### config.mk
export PLATFORM = asap7
export DESIGN_NAME = mxv_compute_sequencer
export DESIGN_NICKNAME = d
export VERILOG_FILES = /design/src/rtl/mxv_pkg.sv /design/src/rtl/mxv_mac_lane.sv /design/src/rtl/mxv_compute_sequencer.sv
export SDC_FILE = /design/constraint.sdc
export NUM_CORES = 2
export LEC_CHECK = 0
export BUFFER_PORTS_ARGS = -buffer_cell BUFx2_ASAP7_75t_R
export CAP_MARGIN = 20
export CELL_PAD_IN_SITES_DETAIL_PLACEMENT = 2
export CELL_PAD_IN_SITES_GLOBAL_PLACEMENT = 2
export CORE_AREA = 2 2 33.2 33.4
export CORNER = WC
export DETAILED_ROUTE_END_ITERATION = 12
export DIE_AREA = 0 0 35.2 35.4
export PLACE_DENSITY = 0.85
export SLEW_MARGIN = 15
export SYNTH_ARGS = -nofsm -noshare
export SYNTH_HDL_FRONTEND = slang
export SYNTH_SLANG_ARGS = --single-unit
### constraint.sdc
# times in ps, capacitances in fF
create_clock -name clk -period 2050 [get_ports clk]
set_clock_uncertainty 10 [all_clocks]
set_input_delay 410 -clock clk [delete_from_list [all_inputs] [get_ports clk]]
set_output_delay 410 -clock clk [all_outputs]
set_load 1 [all_outputs]
### src/rtl/mxv_pkg.sv
// Shared constants, frame bytes and FSM state encoding for the matrix-vector sequencer.
package mxv_pkg;

  localparam int N_MAX = 8;
  localparam int DW    = 8;
  localparam int ACC_W = 16;

  localparam logic [7:0] FRAME_START = 8'hFE;
  localparam logic [7:0] FRAME_END   = 8'hEF;
  localparam logic [7:0] CMD_RESULT  = 8'h05;

  typedef enum logic [2:0] {
    IDLE,
    ADDR,
    MAC,
    TX_BYTE,
    TX_WAIT,
    DONE,
    ERR
  } state_t;

endpackage

### src/rtl/mxv_mac_lane.sv
// One row lane: multiplies a matrix element by the vector element and accumulates.
// MXV_SIGNED_EN selects two's-complement operands; otherwise operands are unsigned.
module mxv_mac_lane #(
  parameter int DW    = mxv_pkg::DW,
  parameter int ACC_W = mxv_pkg::ACC_W
) (
  input  logic             clk,
  input  logic             rst,
  input  logic             clr,
  input  logic             en,
  input  logic [DW-1:0]    a,
  input  logic [DW-1:0]    b,
  output logic [ACC_W-1:0] acc
);

  logic [2*DW-1:0]  prod;
  logic [ACC_W-1:0] prod_ext;

`ifdef MXV_SIGNED_EN
  // Low 2*DW bits of the product of sign-extended operands equal the signed product.
  assign prod     = {{DW{a[DW-1]}}, a} * {{DW{b[DW-1]}}, b};
  assign prod_ext = ACC_W'($signed(prod));
`else
  assign prod     = {{DW{1'b0}}, a} * {{DW{1'b0}}, b};
  assign prod_ext = ACC_W'(prod);
`endif

  always_ff @(posedge clk or negedge rst) begin
    if (!rst) begin
      acc <= '0;
    end else if (clr) begin
      acc <= '0;
    end else if (en) begin
      acc <= acc + prod_ext;
    end
  end

endmodule

### src/rtl/mxv_compute_sequencer.sv
// Streams an NxN matrix from row FIFOs against a vector RAM, then sends the results as a UART frame.
// Optional build macro MXV_SIGNED_EN makes the lane arithmetic two's-complement.
module mxv_compute_sequencer #(
  parameter int N_MAX = mxv_pkg::N_MAX,
  parameter int DW    = mxv_pkg::DW,
  parameter int ACC_W = mxv_pkg::ACC_W
) (
  input  logic                  clk,
  input  logic                  rst,
  input  logic                  start,
  input  logic [3:0]            n_size,
  input  logic [N_MAX-1:0]      fifo_empty,
  input  logic [N_MAX*DW-1:0]   fifo_data,
  output logic [N_MAX-1:0]      fifo_pop,
  output logic [2:0]            vec_addr,
  input  logic [DW-1:0]         vec_data,
  output logic [7:0]            tx_data,
  output logic                  tx_start,
  input  logic                  tx_busy,
  output logic                  busy,
  output logic                  done,
  output logic                  error
);
  import mxv_pkg::*;

  localparam int IDX_W = $clog2(2*N_MAX+4);

  state_t           state;
  logic [2:0]       col;
  logic [3:0]       n_reg;
  logic [IDX_W-1:0] byte_idx;
  logic             wait_first;

  logic [N_MAX-1:0] lane_mask;
  logic             all_ready;
  logic             mac_fire;
  logic             n_legal;
  logic             acc_clr;
  logic [ACC_W-1:0] acc [N_MAX];

  logic [IDX_W-1:0] last_idx;
  logic [IDX_W-1:0] data_idx;
  logic [15:0]      row_acc;
  logic [7:0]       frame_byte;

  // Lanes at or above the active order never pop and never accumulate.
  generate
    for (genvar gi = 0; gi < N_MAX; gi++) begin : g_lane
      assign lane_mask[gi] = int'(n_reg) > gi;
      assign fifo_pop[gi]  = mac_fire & lane_mask[gi];

      mxv_mac_lane #(
        .DW    (DW),
        .ACC_W (ACC_W)
      ) u_lane (
        .clk (clk),
        .rst (rst),
        .clr (acc_clr),
        .en  (fifo_pop[gi]),
        .a   (fifo_data[gi*DW +: DW]),
        .b   (vec_data),
        .acc (acc[gi])
      );
    end
  endgenerate

  assign all_ready = ~|(fifo_empty & lane_mask);
  assign mac_fire  = (state == MAC) & all_ready;
  assign n_legal   = (n_size != 4'd0) && (int'(n_size) <= N_MAX);
  assign acc_clr   = (state == IDLE) & start & n_legal;

  assign busy  = (state != IDLE);
  assign done  = (state == DONE);
  assign error = (state == ERR);

  // Frame layout: start, length, command, hi/lo per row, end.
  assign last_idx = IDX_W'({n_reg, 1'b1}) + IDX_W'(2);
  assign data_idx = byte_idx - IDX_W'(3);

  always_comb begin
    row_acc = '0;
    for (int k = 0; k < N_MAX; k++) begin
      if (int'(data_idx[IDX_W-1:1]) == k) row_acc = 16'(acc[k]);
    end
    if (byte_idx == '0)                 frame_byte = FRAME_START;
    else if (byte_idx == IDX_W'(1))     frame_byte = {3'b000, n_reg, 1'b1};
    else if (byte_idx == IDX_W'(2))     frame_byte = CMD_RESULT;
    else if (byte_idx == last_idx)      frame_byte = FRAME_END;
    else if (data_idx[0])               frame_byte = row_acc[7:0];
    else                                frame_byte = row_acc[15:8];
  end

  always_ff @(posedge clk or negedge rst) begin
    if (!rst) begin
      state      <= IDLE;
      col        <= '0;
      n_reg      <= '0;
      byte_idx   <= '0;
      wait_first <= 1'b0;
      vec_addr   <= '0;
      tx_data    <= '0;
      tx_start   <= 1'b0;
    end else begin
      tx_start <= 1'b0;
      case (state)
        IDLE: begin
          if (start) begin
            if (n_legal) begin
              n_reg    <= n_size;
              col      <= '0;
              vec_addr <= '0;
              state    <= ADDR;
            end else begin
              state <= ERR;
            end
          end
        end
        ADDR: state <= MAC;
        MAC: begin
          if (all_ready) begin
            if ({1'b0, col} == n_reg - 4'd1) begin
              byte_idx <= '0;
              state    <= TX_BYTE;
            end else begin
              col      <= col + 3'd1;
              vec_addr <= col + 3'd1;
              state    <= ADDR;
            end
          end
        end
        TX_BYTE: begin
          if (!tx_busy) begin
            tx_start   <= 1'b1;
            tx_data    <= frame_byte;
            wait_first <= 1'b1;
            state      <= TX_WAIT;
          end
        end
        // The first cycle is skipped because tx_busy only rises after tx_start is seen.
        TX_WAIT: begin
          if (wait_first) begin
            wait_first <= 1'b0;
          end else if (!tx_busy) begin
            if (byte_idx == last_idx) begin
              state <= DONE;
            end else begin
              byte_idx <= byte_idx + IDX_W'(1);
              state    <= TX_BYTE;
            end
          end
        end
        DONE:    state <= IDLE;
        ERR:     state <= IDLE;
        default: state <= IDLE;
      endcase
    end
  end

endmodule

==> results.cfg <==
[floorplan]
floorplan.initialDensity_pct = 41.9
die_height_um = 35.4
rows = 115
die_w_um = 35.2
io_pins = 111
core_area_um2 = 966
die_area_um2 = 1250

[yosys]
number_of_distinct_standard_cells_referenced_by_the_synthesized_netlist = 49
netlist_instances = 3345
syn_area_um2 = 404
count_of_yosys_warnings_during_synthesis = 1
yosys_register_bits = 153
fraction_of_synthesis_flops_using_an_asynchronous_set_or_reset_pin_pct = 100
synth_top_area_share_pct = 19.0
leading_cell_types_by_total_area_after_synthesis = FAx1_ASAP7_75t_R (19%), DFFASRHQNx1_ASAP7_75t_R (14%), XNOR2x2_ASAP7_75t_R (11%)
synth_top_area_cell = FAx1_ASAP7_75t_R
synth.avg_cell_area_um2 = 0.121
synth_flop_cell = DFFASRHQNx1_ASAP7_75t_R
synth.yosys.seq_area_share_pct = 14.3

[sta]
hold_violations = 0
final.period_utilization_pct = 74.8
slew-limit-headroom_pct = 19.5
clock.fmax_mhz = 652
layout_min_cycle_time_ps = 1533
setup_repair_after_global_routing_missed_its_margin = no
final-max-slew-violation-count = 0
timing.final.setup_violations = 0
timing.hold.ws_ps = 78.8
fin_setup_tns_ps = 0
worst_slack_ps = 517
tightestPinTransition_ps = 257

[setup_path]
critical_path.cell_chain = BUFx4, BUFx5, NAND2x1, FAx1, FAx1, XOR2x2, FAx1, INVx1, FAx1, MAJx2, OA221x2, OA22x2, OA211x2, OR4x1, MAJx2, XNOR2x2, OAI22x1
worst_ep_required_time_ps = 2113
criticalPathCategory = in2reg
largest_incremental_delay_on_the_critical_path_ps = 130
cp_slowest_cell = FAx1_ASAP7_75t_R
kind_of_launch_point_of_the_worst_setup_path = primary input
worst_setup_path_end_kind = flip-flop
crit_path_frequent_cell = FAx1_ASAP7_75t_R
critical_path.max_fanout = 44
critPathArrivalTime_ps = 1596

[cells_and_area]
finish.cell_count_without_fillers = 3751
design.final.nets = 3915
layout-drive-gt1-share_pct = 37.7
area.growth.synth_to_final_pct = 4.45
largest_registers = g_lane.u_lane.acc: 128 flops, tx_data: 8 flops, byte_idx: 5 flops
final_core_util_pct = 43.7
antenna_cells = 0
regMostFlops = g_lane.u_lane.acc
finish.instance_area_um2 = 422
largest_register_ffs = 128

[clocking]
cts.htree.levels = 4
cts-root-to-sink-buffers = 2
cts_setup_buffers = 0
worst_skew_late_latency_ps = 123
numClockSinks = 153
cts_buffers = 17
cts_resized = 0
tritoncts = done
ctsRootBufferMaster = BUFx8_ASAP7_75t_R
hold_buffers = 0
worst_setup_hold_path_clk_slew_ps = 22

[power_and_ir_drop]
p_switching_uw = 567
power_report.internal_total_uw = 674
switching_share_pct = 45.5
p_leak_nw = 4370
clock_power_share_pct = 7.1
vdd.ir_drop.worst_mv = 1.14
power.combinational.fraction_pct = 82.1
powerDensity_nw_per_um2 = 2950
post-layout-total-power_mw = 1.25
sequentialPowerShare_pct = 10.8

[route]
detail_route.first_pass.iterations = 4
post-route-drc-count = 0
detail_route.wl_per_cell_um = 2.84
wl_um = 10600
via_per_inst = 7.66
vias = 28720
ant_nets = 0
drt_first_iter_violations = 577

[grt]
maximum_number_of_pins_on_one_net_before_global_route_repair = 70
first_global_vias = 28248
groute.usage.overall_pct = 10.3
grt_first_pass_wirelength_um = 16300
grt-ovfl-total = 0

[placement]
dp_cells = 3717
dpl-instance-area_um2 = 414
preCtsSetupSlack_ps = 416
number_of_buffers_added_on_ports = 110
dpl.hpwl_um = 8370
routabilityCongestion = 0.575

[hold_path]
hold_path.class = reg2reg

[outcome]
status = finished, final reports clean

[run]
maxCapViolations = 0
-- final cells by class --
cell class	instances	area (µm²)
Inverter	555	24.5
Timing Repair Buffer	143	11.1
Tap cell	288	8.40
Clock inverter	11	1.91
Clock buffer	21	5.86
Tie cell	153	6.69
Sequential cell	153	58.0
Fill cell	6302	543
Multi-Input combinational cell	2427	306
-- worst max-delay path: cells and delay by family --
kind | cells | cell delay, ps
fa+ha+maj | 6 | 503
xor+xnor | 2 | 112
buf+inv | 3 | 255
simple gates | 2 | 99
compound gates | 4 | 177
-- power groups by stage --
stage | Sequential, mW | Clock [mW] | Combinational [mW]
floorplan | 0.119 | 0 | 0.935
global placement | 0.135 | 0 | 1.01
detailed placement | 0.135 | 0 | 1.02
CTS | 0.135 | 0.0888 | 1.02
global route | 0.137 | 0.0914 | 1.07
finish | 0.135 | 0.0880 | 1.02
-- layer usage --
metal,track usage [%],wire [µm],vias up,share of wire [%]
M5,1.83,230,0,2.2
M4,1.91,841,120,7.9
M1,-,-,9773,-
M3,21.8,5490,1334,52
M6,0,0,0,0
M2,24.4,4080,17493,38
M7,0,0,-,0
-- kinds of logic after synthesis --
group | count (synthesis) | synth area share (%)
compound gates | 530 | 15.6
xor+xnor | 378 | 15.0
fa+ha+maj | 456 | 21.6
buf+inv | 764 | 9.99
flops | 153 | 14.3
other cells | 1 | 0.0108
simple gates | 1063 | 23.4
-- Yosys cell counts, types with 24 or more instances --
master / n
AND2x2_ASAP7_75t_R: 411
AND3x1_ASAP7_75t_R: 73
AND4x1_ASAP7_75t_R: 40
AO21x1_ASAP7_75t_R: 89
AOI21x1_ASAP7_75t_R: 45
BUFx2_ASAP7_75t_R: 191
DFFASRHQNx1_ASAP7_75t_R: 153
FAx1_ASAP7_75t_R: 377
INVx1_ASAP7_75t_R: 549
MAJx2_ASAP7_75t_R: 79
NAND2x1_ASAP7_75t_R: 255
NOR2x1_ASAP7_75t_R: 64
OA211x2_ASAP7_75t_R: 27
OA21x2_ASAP7_75t_R: 118
OA22x2_ASAP7_75t_R: 24
OAI21x1_ASAP7_75t_R: 114
OAI22x1_ASAP7_75t_R: 30
OR2x2_ASAP7_75t_R: 54
OR3x1_ASAP7_75t_R: 137
XNOR2x2_ASAP7_75t_R: 285
XOR2x2_ASAP7_75t_R: 91
-- final timing paths --
path | start | endpoint | slack, ps | cells after the start
max in group asynchronous | rst | tx_data[6] | 1524 | 2
hold / removal | g_lane[7].u_lane.acc[9] | g_lane[7].u_lane.acc[9] | 79 | 1
hold reg to reg | g_lane[7].u_lane.acc[9] | g_lane[7].u_lane.acc[9] | 79 | 1
setup reg to reg | g_lane[3].u_lane.acc[5] | g_lane[3].u_lane.acc[14] | 961 | 14
min in group asynchronous | rst | g_lane[2].u_lane.acc[6] | 295 | 1
setup / recovery | vec_data[1] | g_lane[7].u_lane.acc[14] | 517 | 17
-- cell usage in the layout, fill, tap and decap left out, types with 30 or more instances in the layout --
cell type,instances
AO21x1_ASAP7_75t_R,89
BUFx2_ASAP7_75t_R,129
MAJx2_ASAP7_75t_R,79
OAI22x1_ASAP7_75t_R,30
OAI21x1_ASAP7_75t_R,114
AND3x1_ASAP7_75t_R,73
AOI21x1_ASAP7_75t_R,45
TIEHIx1_ASAP7_75t_R,153
DFFASRHQNx1_ASAP7_75t_R,153
AND4x1_ASAP7_75t_R,40
INVx1_ASAP7_75t_R,549
OA21x2_ASAP7_75t_R,118
OR2x2_ASAP7_75t_R,54
NOR2x1_ASAP7_75t_R,64
OR3x1_ASAP7_75t_R,137
XNOR2x2_ASAP7_75t_R,285
NAND2x1_ASAP7_75t_R,255
AND2x2_ASAP7_75t_R,411
XOR2x2_ASAP7_75t_R,91
FAx1_ASAP7_75t_R,377
No activity file was read; power rests on OpenSTA's default activity.
